$ cat src/rtl/iiitb_lifo_reverser_if.sv
// iiitb_lifo_reverser_if: valid/ready word stream with an end-of-frame marker.
interface iiitb_lifo_reverser_if #(parameter int WIDTH = 4);
    logic [WIDTH-1:0] data;
    logic valid;
    logic last;
    logic ready;
    modport master (output data, valid, last, input ready);
    modport slave (input data, valid, last, output ready);
endinterface

$ cat src/rtl/iiitb_lifo_reverser.sv
// iiitb_lifo_reverser: buffers a framed stream in an external LIFO and replays it word-reversed.
// Define LIFO_REV_EMPTY_CHECK_EN to flag pops from an empty LIFO and first pushes into a non-empty one.
module iiitb_lifo_reverser #(
    parameter int WIDTH = 4,
    parameter int DEPTH = 8,
    parameter int CW = 4
) (
    input  logic Clk,
    input  logic Rst_n,
    iiitb_lifo_reverser_if.slave src,
    iiitb_lifo_reverser_if.master dst,
    output logic [WIDTH-1:0] lifo_dataIn,
    output logic lifo_RW,
    output logic lifo_EN,
    output logic lifo_Rst,
    input  logic [WIDTH-1:0] lifo_dataOut,
    input  logic lifo_EMPTY,
    input  logic lifo_FULL,
    output logic err_ovf,
    output logic err_proto
);
    typedef enum logic [2:0] {INIT, FILL, DROP, DRAIN, WAIT, OUT} state_t;
    state_t state, nxt;
    logic [CW-1:0] count, count_d;
    logic [WIDTH-1:0] out_data_d, din_d;
    logic in_ready_d, out_valid_d, out_last_d, en_d, pop_d, ovf_d, proto_d;
    logic acc, push, popping, out_hs, full_hit;

    assign acc = src.valid & src.ready;
    assign push = acc & (state == FILL);
    assign popping = (state == DRAIN) & lifo_EN & lifo_RW;
    assign out_hs = (state == OUT) & dst.valid & dst.ready;
    assign full_hit = (count + 1'b1 == CW'(DEPTH)) | lifo_FULL;

    always_comb begin
        nxt = state;
        case (state)
            INIT: nxt = FILL;
            FILL: if (acc) nxt = src.last ? DRAIN : full_hit ? DROP : FILL;
            DROP: if (acc && src.last) nxt = DRAIN;
            DRAIN: if (popping) nxt = WAIT;
            WAIT: nxt = OUT;
            OUT: if (out_hs) nxt = (count == '0) ? FILL : DRAIN;
            default: nxt = INIT;
        endcase
    end

    // Pushes reach the LIFO one cycle after acceptance, so a DRAIN entered
    // straight from FILL first lets the final push land, then issues the pop.
    always_comb begin
        pop_d = (nxt == DRAIN) & ~push & ~popping;
        en_d = push | pop_d;
        din_d = push ? src.data : lifo_dataIn;
        in_ready_d = (nxt == FILL) | (nxt == DROP);
        count_d = push ? count + 1'b1 : popping ? count - 1'b1 : count;
        out_valid_d = (state == WAIT) | (dst.valid & ~out_hs);
        out_last_d = (state == WAIT) ? (count == '0) : (dst.last & ~out_hs);
        out_data_d = (state == WAIT) ? lifo_dataOut : dst.data;
        ovf_d = err_ovf | (push & ~src.last & full_hit);
    end

`ifdef LIFO_REV_EMPTY_CHECK_EN
    assign proto_d = err_proto | (popping & lifo_EMPTY) | (push & (count == '0) & ~lifo_EMPTY);
`else
    logic unused_empty;
    assign unused_empty = lifo_EMPTY;
    assign proto_d = 1'b0;
`endif

    always_ff @(posedge Clk or negedge Rst_n) begin
        if (!Rst_n) begin
            state <= INIT;
            count <= '0;
            src.ready <= 1'b0;
            dst.valid <= 1'b0;
            dst.last <= 1'b0;
            dst.data <= '0;
            lifo_EN <= 1'b0;
            lifo_RW <= 1'b0;
            lifo_dataIn <= '0;
            lifo_Rst <= 1'b1;
            err_ovf <= 1'b0;
            err_proto <= 1'b0;
        end else begin
            state <= nxt;
            count <= count_d;
            src.ready <= in_ready_d;
            dst.valid <= out_valid_d;
            dst.last <= out_last_d;
            dst.data <= out_data_d;
            lifo_EN <= en_d;
            lifo_RW <= pop_d;
            lifo_dataIn <= din_d;
            lifo_Rst <= 1'b0;
            err_ovf <= ovf_d;
            err_proto <= proto_d;
        end
    end
endmodule

$ cat src/flat_wrapper.sv
// flat-port wrapper written by rule: the top's interface ports become plain ports
module iiitb_lifo_reverser_flat 
#(
    parameter int WIDTH = 4,
    parameter int DEPTH = 8,
    parameter int CW = 4
)
  (Clk, Rst_n, lifo_dataIn, lifo_RW, lifo_EN, lifo_Rst, lifo_dataOut, lifo_EMPTY, lifo_FULL, err_ovf, err_proto, src_data, src_valid, src_last, src_ready, dst_data, dst_valid, dst_last, dst_ready);
  iiitb_lifo_reverser_if #(.WIDTH(WIDTH)) src_i ();
  iiitb_lifo_reverser_if #(.WIDTH(WIDTH)) dst_i ();
  input  logic Clk;
  input  logic Rst_n;
  output logic [WIDTH-1:0] lifo_dataIn;
  output logic lifo_RW;
  output logic lifo_EN;
  output logic lifo_Rst;
  input  logic [WIDTH-1:0] lifo_dataOut;
  input  logic lifo_EMPTY;
  input  logic lifo_FULL;
  output logic err_ovf;
  output logic err_proto;
  input wire logic [$bits(src_i.data)-1:0] src_data;
  input wire logic [$bits(src_i.valid)-1:0] src_valid;
  input wire logic [$bits(src_i.last)-1:0] src_last;
  output wire logic [$bits(src_i.ready)-1:0] src_ready;
  output wire logic [$bits(dst_i.data)-1:0] dst_data;
  output wire logic [$bits(dst_i.valid)-1:0] dst_valid;
  output wire logic [$bits(dst_i.last)-1:0] dst_last;
  input wire logic [$bits(dst_i.ready)-1:0] dst_ready;
  assign src_i.data = src_data;
  assign src_i.valid = src_valid;
  assign src_i.last = src_last;
  assign src_ready = src_i.ready;
  assign dst_data = dst_i.data;
  assign dst_valid = dst_i.valid;
  assign dst_last = dst_i.last;
  assign dst_i.ready = dst_ready;
  iiitb_lifo_reverser #(.WIDTH(WIDTH), .DEPTH(DEPTH), .CW(CW)) u_core (.Clk(Clk), .Rst_n(Rst_n), .src(src_i), .dst(dst_i), .lifo_dataIn(lifo_dataIn), .lifo_RW(lifo_RW), .lifo_EN(lifo_EN), .lifo_Rst(lifo_Rst), .lifo_dataOut(lifo_dataOut), .lifo_EMPTY(lifo_EMPTY), .lifo_FULL(lifo_FULL), .err_ovf(err_ovf), .err_proto(err_proto));
endmodule
$ cat config.mk
export PLATFORM = ihp-sg13g2
export DESIGN_NAME = iiitb_lifo_reverser_flat
export DESIGN_NICKNAME = d
export VERILOG_FILES = /design/src/rtl/iiitb_lifo_reverser_if.sv /design/src/rtl/iiitb_lifo_reverser.sv /design/src/flat_wrapper.sv
export SDC_FILE = /design/constraint.sdc
export NUM_CORES = 1
export LEC_CHECK = 0
export ABC_CLOCK_PERIOD_IN_PS = 1620
export BUFFER_PORTS_ARGS = -buffer_cell sg13g2_buf_2
export CAP_MARGIN = 20
export CORE_AREA = 18 18 81 84
export DETAILED_ROUTE_END_ITERATION = 7
export DIE_AREA = 0 0 99 102
export MAX_ROUTING_LAYER = Metal4
export PLACE_DENSITY = 0.76
export SETUP_SLACK_MARGIN = 0.05
export SYNTH_ARGS = -nofsm -noshare
export SYNTH_HDL_FRONTEND = slang
export SYNTH_SLANG_ARGS = --single-unit
$ cat constraint.sdc
create_clock -name Clk -period 1.62 [get_ports Clk]
set_input_delay 0.081 -clock Clk [delete_from_list [all_inputs] [get_ports Clk]]
set_output_delay 0.081 -clock Clk [all_outputs]
set_load 0.005 [all_outputs]
==> impl_metrics.json, run 1 <==
{
  "cts.htree.levels": 2,
  "hp-class": "primary input to async pin",
  "ant_nets": 0,
  "via_count": 684,
  "synth_commonest_cells": "dfrbpq_1 (22), mux2_1 (10), nor2_1 (9)",
  "synth.avg_cell_area_um2": 20.5,
  "start_kind": "flop",
  "rows": 17,
  "rrSetupSlack_ns": 0.44,
  "synth_cell_types": 26,
  "max_slew.worst_pin.slew_ns": 0.216,
  "clock-root-buffer": "buf_2",
  "stdcell_area_um2": 2130,
  "rsz0062_at_grt": "false",
  "cpPeakStageDelay_ns": 0.22,
  "tap_cells": 0,
  "drv_fanout": 0,
  "wirelength_um": 2920,
  "critPathSlowestCell": "dfrbpq_1",
  "finalCritPeriodShare_pct": 72.7,
  "synth-seq-area-share_pct": 59.8,
  "cts_made_buffers": 5,
  "grt.total_usage_pct": 5.96,
  "grt_pass1_wl_um": 4670,
  "io_pins": 31,
  "final_nets": 141,
  "cp_max_fo": 6,
  "cp_cell_sequence": "buf_1 > nand2_1 > mux2_1 > or3_1 > o21ai_1 > mux2_1",
  "r2r_cells": 6,
  "fillers": 244,
  "yosys.cell_count.top_type": "dfrbpq_1",
  "multi_input_area_um2": 671,
  "end_kind": "flop",
  "cts_hold_buffers": 0,
  "cts_resized": 0,
  "worst-endpoint-arrival_ns": 1.27,
  "antenna_found_initial": 0,
  "setup_ws_ns": 0.442,
  "power_density_nw_per_um2": 881,
  "core_um2": 4010,
  "place.gp.congestion": 0.601,
  "dp_slack_ns": 0.458,
  "max_freq_mhz": 849,
  "fin_crit_ns": 1.18,
  "synth_warnings": 1,
  "cts_tree": "built",
  "netlist_area_um2": 1800,
  "die_y_um": 102,
  "ys_seq_elements": 22,
  "grt_pass1_vias": 732,
  "crit_start": "u_core.state[1]",
  "endpoint": "u_core.src.ready",
  "max-cap-violations": 0,
  "path_clk_slew_ns": 0.06,
  "drt_iter0_drc": 40,
  "cts_sinks": 22,
  "synth_top_cell_by_area": "dfrbpq_1",
  "grt_overflow": 0,
  "crit_top_cell": "mux2_1",
  "ir_drop_mv": 3.63,
  "postCtsSetupRepairBufs": 0,
  "drt-metal2-wl_um": 1510,
  "cp.depth": 6,
  "via_per_inst": 5.43,
  "place_area_um2": 2080,
  "yosysTopAreaCellShare_pct": 59.8,
  "status": "complete, no violations",
  "tns_ns": 0,
  "path_buf_inv": 1,
  "antennaDiodeCount": 0,
  "leakage_nw": 124,
  "port_buffers": 28,
  "drtPass1Iterations": 4,
  "maxSlewHeadroom_pct": 91.4,
  "seq_area_um2": 1080,
  "areaGrowthSynthToFinish_pct": 18.3,
  "crit_type": "flop to flop",
  "critical_path.top_delay_family": "multiplexers",
  "grt_max_degree": 9,
  "clk_path_buf_depth": 2,
  "drv_slew": 0,
  "wl_per_cell_um": 23.1,
  "worst_ep_required_time_ns": 1.71,
  "initial_core_util_pct": 44.9,
  "syn_nets": 103,
  "drive_gt1_share_pct": 29.4,
  "die_area_um2": 10100,
  "synth_area_leaders": "dfrbpq_1 (60%), mux2_1 (10%), nor2_1 (3.6%)",
  "finalClockSkew_ns": 0.00450,
  "drc": 0,
  "stdcell_count": 126,
  "route.metal3.wl_um": 1360,
  "dp_cells": 119,
  "metal4WireLength_um": 38,
  "timing.rr.start": "u_core.state[1]",
  "r2r_end": "u_core.src.ready",
  "syn_inst": 88,
  "synth_flop_cell": "dfrbpq_1",
  "hold_violations": 0,
  "clkLatencyLatePin_ns": 0.20,
  "finalSetupViolCount": 0,
  "die_w_um": 99
}
==> how the worst min path moves through the flow <==
stage / startpoint / end / slack, ns / cells past startpoint
floorplan: Rst_n / u_core.count[0] / 0.18 / 0
global placement: src_data[2] / u_core.lifo_dataIn[2] / 0.27 / 2
detailed placement: src_data[3] / u_core.lifo_dataIn[3] / 0.27 / 2
CTS: src_data[1] / u_core.lifo_dataIn[1] / 0.06 / 2
global route: src_data[1] / u_core.lifo_dataIn[1] / 0.05 / 2
finish: Rst_n / u_core.lifo_EN / 0.07 / 1
==> power breakdown <==
| part | total, mW | internal [mW] | switching [mW] |
|---|---|---|---|
| sequential | 1.18 | 1.07 | 0.109 |
| clock | 0.174 | 0.0652 | 0.109 |
| combinational | 0.522 | 0.310 | 0.212 |
==> through the flow <==
step,hold WS (ns),power [mW],utilization (%)
CTS,0.0631,1.90,53.2
floorplan,0.178,1.51,-
global placement,0.270,1.71,51.8
detailed placement,0.273,1.73,51.8
finish,0.0722,1.88,53.2
global route,0.0497,1.99,53.2
==> logic make-up (layout without fill, tap and decap cells) <==
group	Yosys count	in the layout	share of synthesized area, %
other	2	2	0.806
buffers and inverters	6	44	2.11
multiplexers	10	10	10.1
XOR/XNOR	4	4	3.22
AO/OA/AOI/OAI	14	14	8.35
flip-flops	22	22	59.8
AND/OR/NAND/NOR	30	30	15.6
==> sequential cells by signal, summed over array words and instances, names as in the netlist <==
| name | count |
|---|---|
| u_core.src.ready | 1 |
| u_core.count | 4 |
| u_core.lifo_RW | 1 |
| u_core.dst.data | 4 |
| u_core.dst.valid | 1 |
| u_core.dst.last | 1 |
| u_core.lifo_EN | 1 |
| u_core.lifo_dataIn | 4 |
| u_core.err_ovf | 1 |
| u_core.lifo_Rst | 1 |
| u_core.state | 3 |
==> cell usage in the layout (no fill, tap or decap) <==
cell	instances
or3_1	1
o21ai_1	4
dfrbpq_1	22
nor3_2	1
mux2_1	10
nor2b_2	1
nand3_1	3
nor2_1	9
a22oi_1	3
a21o_1	5
nor2_2	1
inv_1	6
xnor2_1	3
xor2_1	1
nand2_1	4
and2_1	1
nor2b_1	2
and3_1	3
tiehi	1
buf_1	5
buf_2	33
a21oi_1	2
nor3_1	1
nand2b_2	1
nand2b_1	2
tielo	1
==> layout make-up <==
type / instances / share of cell area, %
Sequential cell: 22 / 50.6
Multi-Input combinational cell: 58 / 31.5
Timing Repair Buffer: 33 / 13.6
Clock buffer: 5 / 2.13
Inverter: 4 / 1.02
Tie cell: 2 / 0.681
Clock inverter: 2 / 0.511
==> routing by layer <==
| metal | global-route usage, % | share of wire [%] |
|---|---|---|
| Metal5 | - | 0 |
| Metal4 | 0 | 1.3 |
| Metal3 | 6.91 | 47 |
| Metal2 | 10.7 | 52 |
Power figures use the tool's default switching activity.
==> run 2, diff against run 1 <==
Settings changed: ABC_CLOCK_PERIOD_IN_PS 1620 to 1070, CORE_AREA 18 18 81 84 to unset, CORE_UTILIZATION set to 46, DIE_AREA 0 0 99 102 to unset, PLACE_DENSITY 0.76 to 0.79.
Clock period 1.62 ns to 1.07 ns, I/O delays scaled along.
==> run 2 against run 1 <==
  * Largest cell class unchanged
  * Critical endpoint unchanged
  * Clock power increased by 52%
  * Hold slack got worse by 0.028 ns
  * Final cell count increased by 9.5%
  * Combinational power increased by 76%
  * Critical path depth unchanged
  * Cell area increased by 5.1%
==> impl_metrics.json, run 2 (synthesized netlist as in run 1, its figures left out) <==
{
  "route.metal3.wl_um": 1230,
  "drt-metal2-wl_um": 1690,
  "drv_slew": 0,
  "port_buffers": 28,
  "via_count": 753,
  "stdcell_area_um2": 2240,
  "die_y_um": 97.6,
  "io_pins": 31,
  "path_clk_slew_ns": 0.06,
  "fillers": 197,
  "finalCritPeriodShare_pct": 93.6,
  "layout_common_cells": "buf_2 (36), dfrbpq_1 (17), buf_1 (14)",
  "hold_violations": 0,
  "final_nets": 153,
  "via_per_inst": 5.46,
  "postLayoutCoreUtil_pct": 59.8,
  "wirelength_um": 2970,
  "worst_ep_required_time_ns": 1.15,
  "antennaDiodeCount": 0,
  "cts.htree.levels": 2,
  "grt_pass1_wl_um": 4760,
  "wl_per_cell_um": 21.5,
  "tns_ns": 0,
  "rrSetupSlack_ns": 0.07,
  "cts_sinks": 22,
  "status": "complete, no violations",
  "cts_tree": "built",
  "largestRegisters": "u_core.count: 4 flops, u_core.dst.data: 4 flops, u_core.lifo_dataIn: 4 flops",
  "power_density_nw_per_um2": 1320,
  "grt_pass1_vias": 761,
  "place_area_um2": 2120,
  "seq_area_um2": 1090,
  "initial_core_util_pct": 48.1,
  "die_area_um2": 9520,
  "fin_crit_ns": 1.00,
  "setup_ws_ns": 0.0687,
  "finalSetupViolCount": 0,
  "grt_max_degree": 9,
  "fin_total_pwr_mw": 2.96,
  "max-cap-violations": 0,
  "cp_max_fo": 4,
  "max_slew.worst_pin.slew_ns": 0.210,
  "drive_gt1_share_pct": 34.1,
  "cp_cell_sequence": "and3_1 > a21o_1 > nor2b_2 > o21ai_1 > buf_2 > mux2_1",
  "timing.rr.start": "u_core.count[2]",
  "antenna_found_initial": 0,
  "rsz0062_at_grt": "true",
  "drv_fanout": 0,
  "die_w_um": 97.6,
  "metal4WireLength_um": 49,
  "tap_cells": 0,
  "rows": 16,
  "place.gp.congestion": 0.556,
  "start_kind": "flop",
  "areaGrowthSynthToFinish_pct": 24.4,
  "ir_drop_mv": 9.03,
  "clkLatencyLatePin_ns": 0.19,
  "core_um2": 3740,
  "clock-root-buffer": "buf_2",
  "clk_path_buf_depth": 2,
  "grt.total_usage_pct": 6.70,
  "hpwl_um": 2380,
  "multi_input_area_um2": 679,
  "critical_path.top_delay_family": "simple AND/OR/NAND/NOR gates",
  "grt_overflow": 0,
  "cts_made_buffers": 5,
  "critPathSlowestCell": "dfrbpq_2",
  "drc": 0,
  "dp_slack_ns": 0.0307,
  "finalClockSkew_ns": 0.00512,
  "ant_nets": 0,
  "crit_type": "flop to flop",
  "crit_start": "u_core.count[2]",
  "hp-class": "primary input to flop",
  "path_buf_inv": 1,
  "maxSlewHeadroom_pct": 91.6,
  "leakage_nw": 107,
  "worst-endpoint-arrival_ns": 1.09,
  "end_kind": "flop",
  "drtPass1Iterations": 4,
  "cpPeakStageDelay_ns": 0.21,
  "drt_iter0_drc": 50,
  "layout_commonest_cell": "buf_2",
  "max_freq_mhz": 999,
  "min_from": "src_data[2]"
}
run 2: cell count changes in the layout (fill, tap and decap cells not counted):
cell and change:
nor2_2 +1, nor2_1 -1, buf_2 +3, nand2_2 +1, dfrbpq_1 -5, nand2_1 -1
dfrbpq_2 +5, buf_1 +9
run 2: path summary, 6_finish.rpt:
path | end | cells after the start
min in group asynchronous | u_core.dst.data[0] | 1
worst max-delay path | u_core.src.ready | 6
max in group asynchronous | u_core.state[2] | 2
worst min-delay path | u_core.lifo_dataIn[2] | 2
worst max register to register | u_core.src.ready | 6
worst min register to register | u_core.count[3] | 1
run 2: routing by layer:
layer / vias up / track usage, % / share of wire [%]
Metal1: 412 / - / -
Metal5: - / - / 0
Metal4: 0 / 0 / 1.7
Metal2: 333 / 13.2 / 57
Metal3: 8 / 6.84 / 41
run 2: layout make-up:
| type | count | area share, % |
|---|---|---|
| flip-flops and latches | 22 | 48.5 |
| multi-input cells | 58 | 30.3 |
| repair buffers | 45 | 17.1 |
| clock buffers | 5 | 2.02 |
| inverters | 4 | 0.972 |
| tie cells | 2 | 0.648 |
| clock inverters | 2 | 0.486 |
run 2: worst reg2reg max path: cells and delay by family, from the launching register on:
family                 cells  stage delay [ns]
multiplexers               1             0.13
flip-flops                 1             0.21
buffers and inverters      1             0.10
AND/OR/NAND/NOR            2             0.25
AO/OA/AOI/OAI              2             0.21
run 2: timing repair:
item,CTS,global route
pin swaps,1,5
gates resized for setup,3,5
gates cloned,0,0
setup buffers,2,4
hold buffers,0,0
hold endpoints to repair,0,0
setup endpoints to repair,2,4
run 2: through the flow:
step / hold slack, ns / cells
detailed placement: 0.244 / 125
CTS: 0.0356 / 134
global placement: 0.242 / 125
global route: 0.0222 / 138
finish: 0.0441 / 138
floorplan: 0.151 / 88
run 2: report_power, final:
group          internal [mW]  switching, mW
registers               1.64          0.139
logic                  0.533          0.384
clock network         0.0989          0.165
total                   2.27          0.687
==> run 3, diff against run 2 <==
Settings changed: BUFFER_PORTS_ARGS -buffer_cell sg13g2_buf_2 to unset, CORE_AREA set to 18 18 81 84, CORE_UTILIZATION 46 to unset, CTS_BUF_LIST set to sg13g2_buf_4, DIE_AREA set to 0 0 99 102, DONT_BUFFER_PORTS set to 1, PLACE_DENSITY 0.79 to 0.69.
==> run 3 against run 2 <==
  * Hold slack got worse by 0.013 ns
  * Sequential share of layout area increased by 0.48 points
  * Clock skew decreased by 0.0015 ns
  * Critical path type unchanged
  * Largest cell class unchanged
==> impl_metrics.json, run 3 (synthesized netlist as in run 1, its figures left out) <==
{
  "status": "complete, no violations",
  "rsz0062_at_grt": "true",
  "max-cap-violations": 0,
  "final_nets": 138,
  "fillers": 220,
  "end_kind": "flop",
  "drive_gt1_share_pct": 17.9,
  "areaGrowthSynthToFinish_pct": 23.4,
  "clock-root-buffer": "buf_4",
  "holdWs_ns": 0.0307,
  "largestRegisters": "u_core.count: 4 flops, u_core.dst.data: 4 flops, u_core.lifo_dataIn: 4 flops",
  "tns_ns": 0,
  "fin_crit_ns": 0.994,
  "postLayoutCoreUtil_pct": 55.4,
  "die_y_um": 102,
  "fin_total_pwr_mw": 2.99,
  "grt_pass1_vias": 697,
  "crit_type": "flop to flop",
  "finalCritPeriodShare_pct": 92.9,
  "place.gp.congestion": 0.582,
  "hold_violations": 0,
  "cts_tree": "built",
  "clkLatencyLatePin_ns": 0.19,
  "cts_made_buffers": 5,
  "grt_max_degree": 23,
  "path_clk_slew_ns": 0.04,
  "ant_nets": 0,
  "via_per_inst": 5.63,
  "cts_sinks": 22,
  "crit_start": "u_core.state[1]",
  "die_w_um": 99,
  "rows": 17,
  "start_kind": "flop",
  "min_from": "src_last",
  "tap_cells": 0,
  "hp-class": "primary input to flop",
  "drv_slew": 0,
  "die_area_um2": 10100,
  "leakage_nw": 125,
  "max_slew.worst_pin.slew_ns": 0.237,
  "worst_ep_required_time_ns": 1.14,
  "max_freq_mhz": 1010,
  "maxSlewHeadroom_pct": 90.6,
  "worst-endpoint-arrival_ns": 1.06,
  "wirelength_um": 3180,
  "drtPass1Iterations": 3,
  "cts.htree.levels": 2,
  "via_count": 692,
  "core_um2": 4010,
  "grt_pass1_wl_um": 4800,
  "ir_drop_mv": 10.4,
  "layout_commonest_cell": "buf_1",
  "drv_fanout": 0,
  "grt.total_usage_pct": 6.26,
  "io_pins": 31,
  "antennaDiodeCount": 0,
  "power_density_nw_per_um2": 1350,
  "drt_iter0_drc": 27,
  "initial_core_util_pct": 44.9,
  "timing.rr.start": "u_core.state[1]",
  "hpwl_um": 2170,
  "finalSetupViolCount": 0,
  "cp_max_fo": 4,
  "port_buffers": 0,
  "drc": 0,
  "clk_path_buf_depth": 2,
  "grt_overflow": 0,
  "finalClockSkew_ns": 0.00364,
  "layout_common_cells": "buf_1 (18), dfrbpq_1 (16), mux2_1 (10)",
  "wl_per_cell_um": 25.9,
  "antenna_found_initial": 0
}
run 3: cell types whose count changed in the layout (fill, tap and decap cells not counted), moves of 4 or more:
cell | before | now
buf_4 | 0 | 6
buf_2 | 36 | 1
buf_1 | 14 | 18
dlygate4sd3_1 | 0 | 9
run 3: power by group:
part	total (mW)	switching, mW	internal [mW]
clock	0.351	0.173	0.178
combinational	0.801	0.333	0.468
sequential	1.84	0.188	1.65
total	2.99	0.694	2.30
run 3: path summary, 6_finish.rpt:
kind	to	slack, ns	cells past startpoint
max	u_core.count[2]	0.08	6
min	u_core.err_ovf	0.03	2
max reg2reg	u_core.count[2]	0.08	6
min reg2reg	u_core.count[3]	0.28	1
max in group asynchronous	u_core.dst.data[1]	0.27	3
min in group asynchronous	u_core.lifo_dataIn[1]	0.49	2
run 3: worst max-delay path, cell delays in order, from the launching register on:
cell	delay (ns)
dfrbpq_2	0.20
buf_1	0.11
nand3_1	0.13
nor2_1	0.12
buf_1	0.12
a22oi_1	0.08
xnor2_1	0.11
run 3: layout make-up:
class	count	area, um2	share of cell area, %
flip-flops and latches	22	1090	49.0
multi-input cells	58	689	31.0
repair buffers	30	325	14.6
tie cells	2	14.5	0.653
clock buffers	5	72.6	3.27
inverters	4	21.8	0.980
clock inverters	2	10.9	0.490
run 3: timing repair:
| item | CTS | global route |
|---|---|---|
| pin swaps | 2 | 9 |
| hold endpoints to repair | 29 | 1 |
| hold buffers | 8 | 1 |
| endpoints found under the setup margin | 2 | 7 |
| resized for setup | 3 | 9 |
| setup buffers | 6 | 5 |
run 3: per-layer routing:
| layer | GRT usage (%) | vias to the layer above | wire (um) | share of wire (%) |
|---|---|---|---|---|
| Metal1 | - | 387 | - | - |
| Metal2 | 11.6 | 303 | 1770 | 56 |
| Metal3 | 7.02 | 2 | 1400 | 44 |
| Metal4 | 0 | 0 | 8 | 0.25 |
| Metal5 | - | - | 0 | 0 |
run 3: per-stage QoR:
stage	std cells	cell area (um2)	setup WS, ns
CTS	114	2100	0.0450
floorplan	88	1800	0.0872
global placement	93	1840	0.0469
finish	123	2220	0.0765
global route	123	2220	-0.0265
detailed placement	93	1840	0.0234
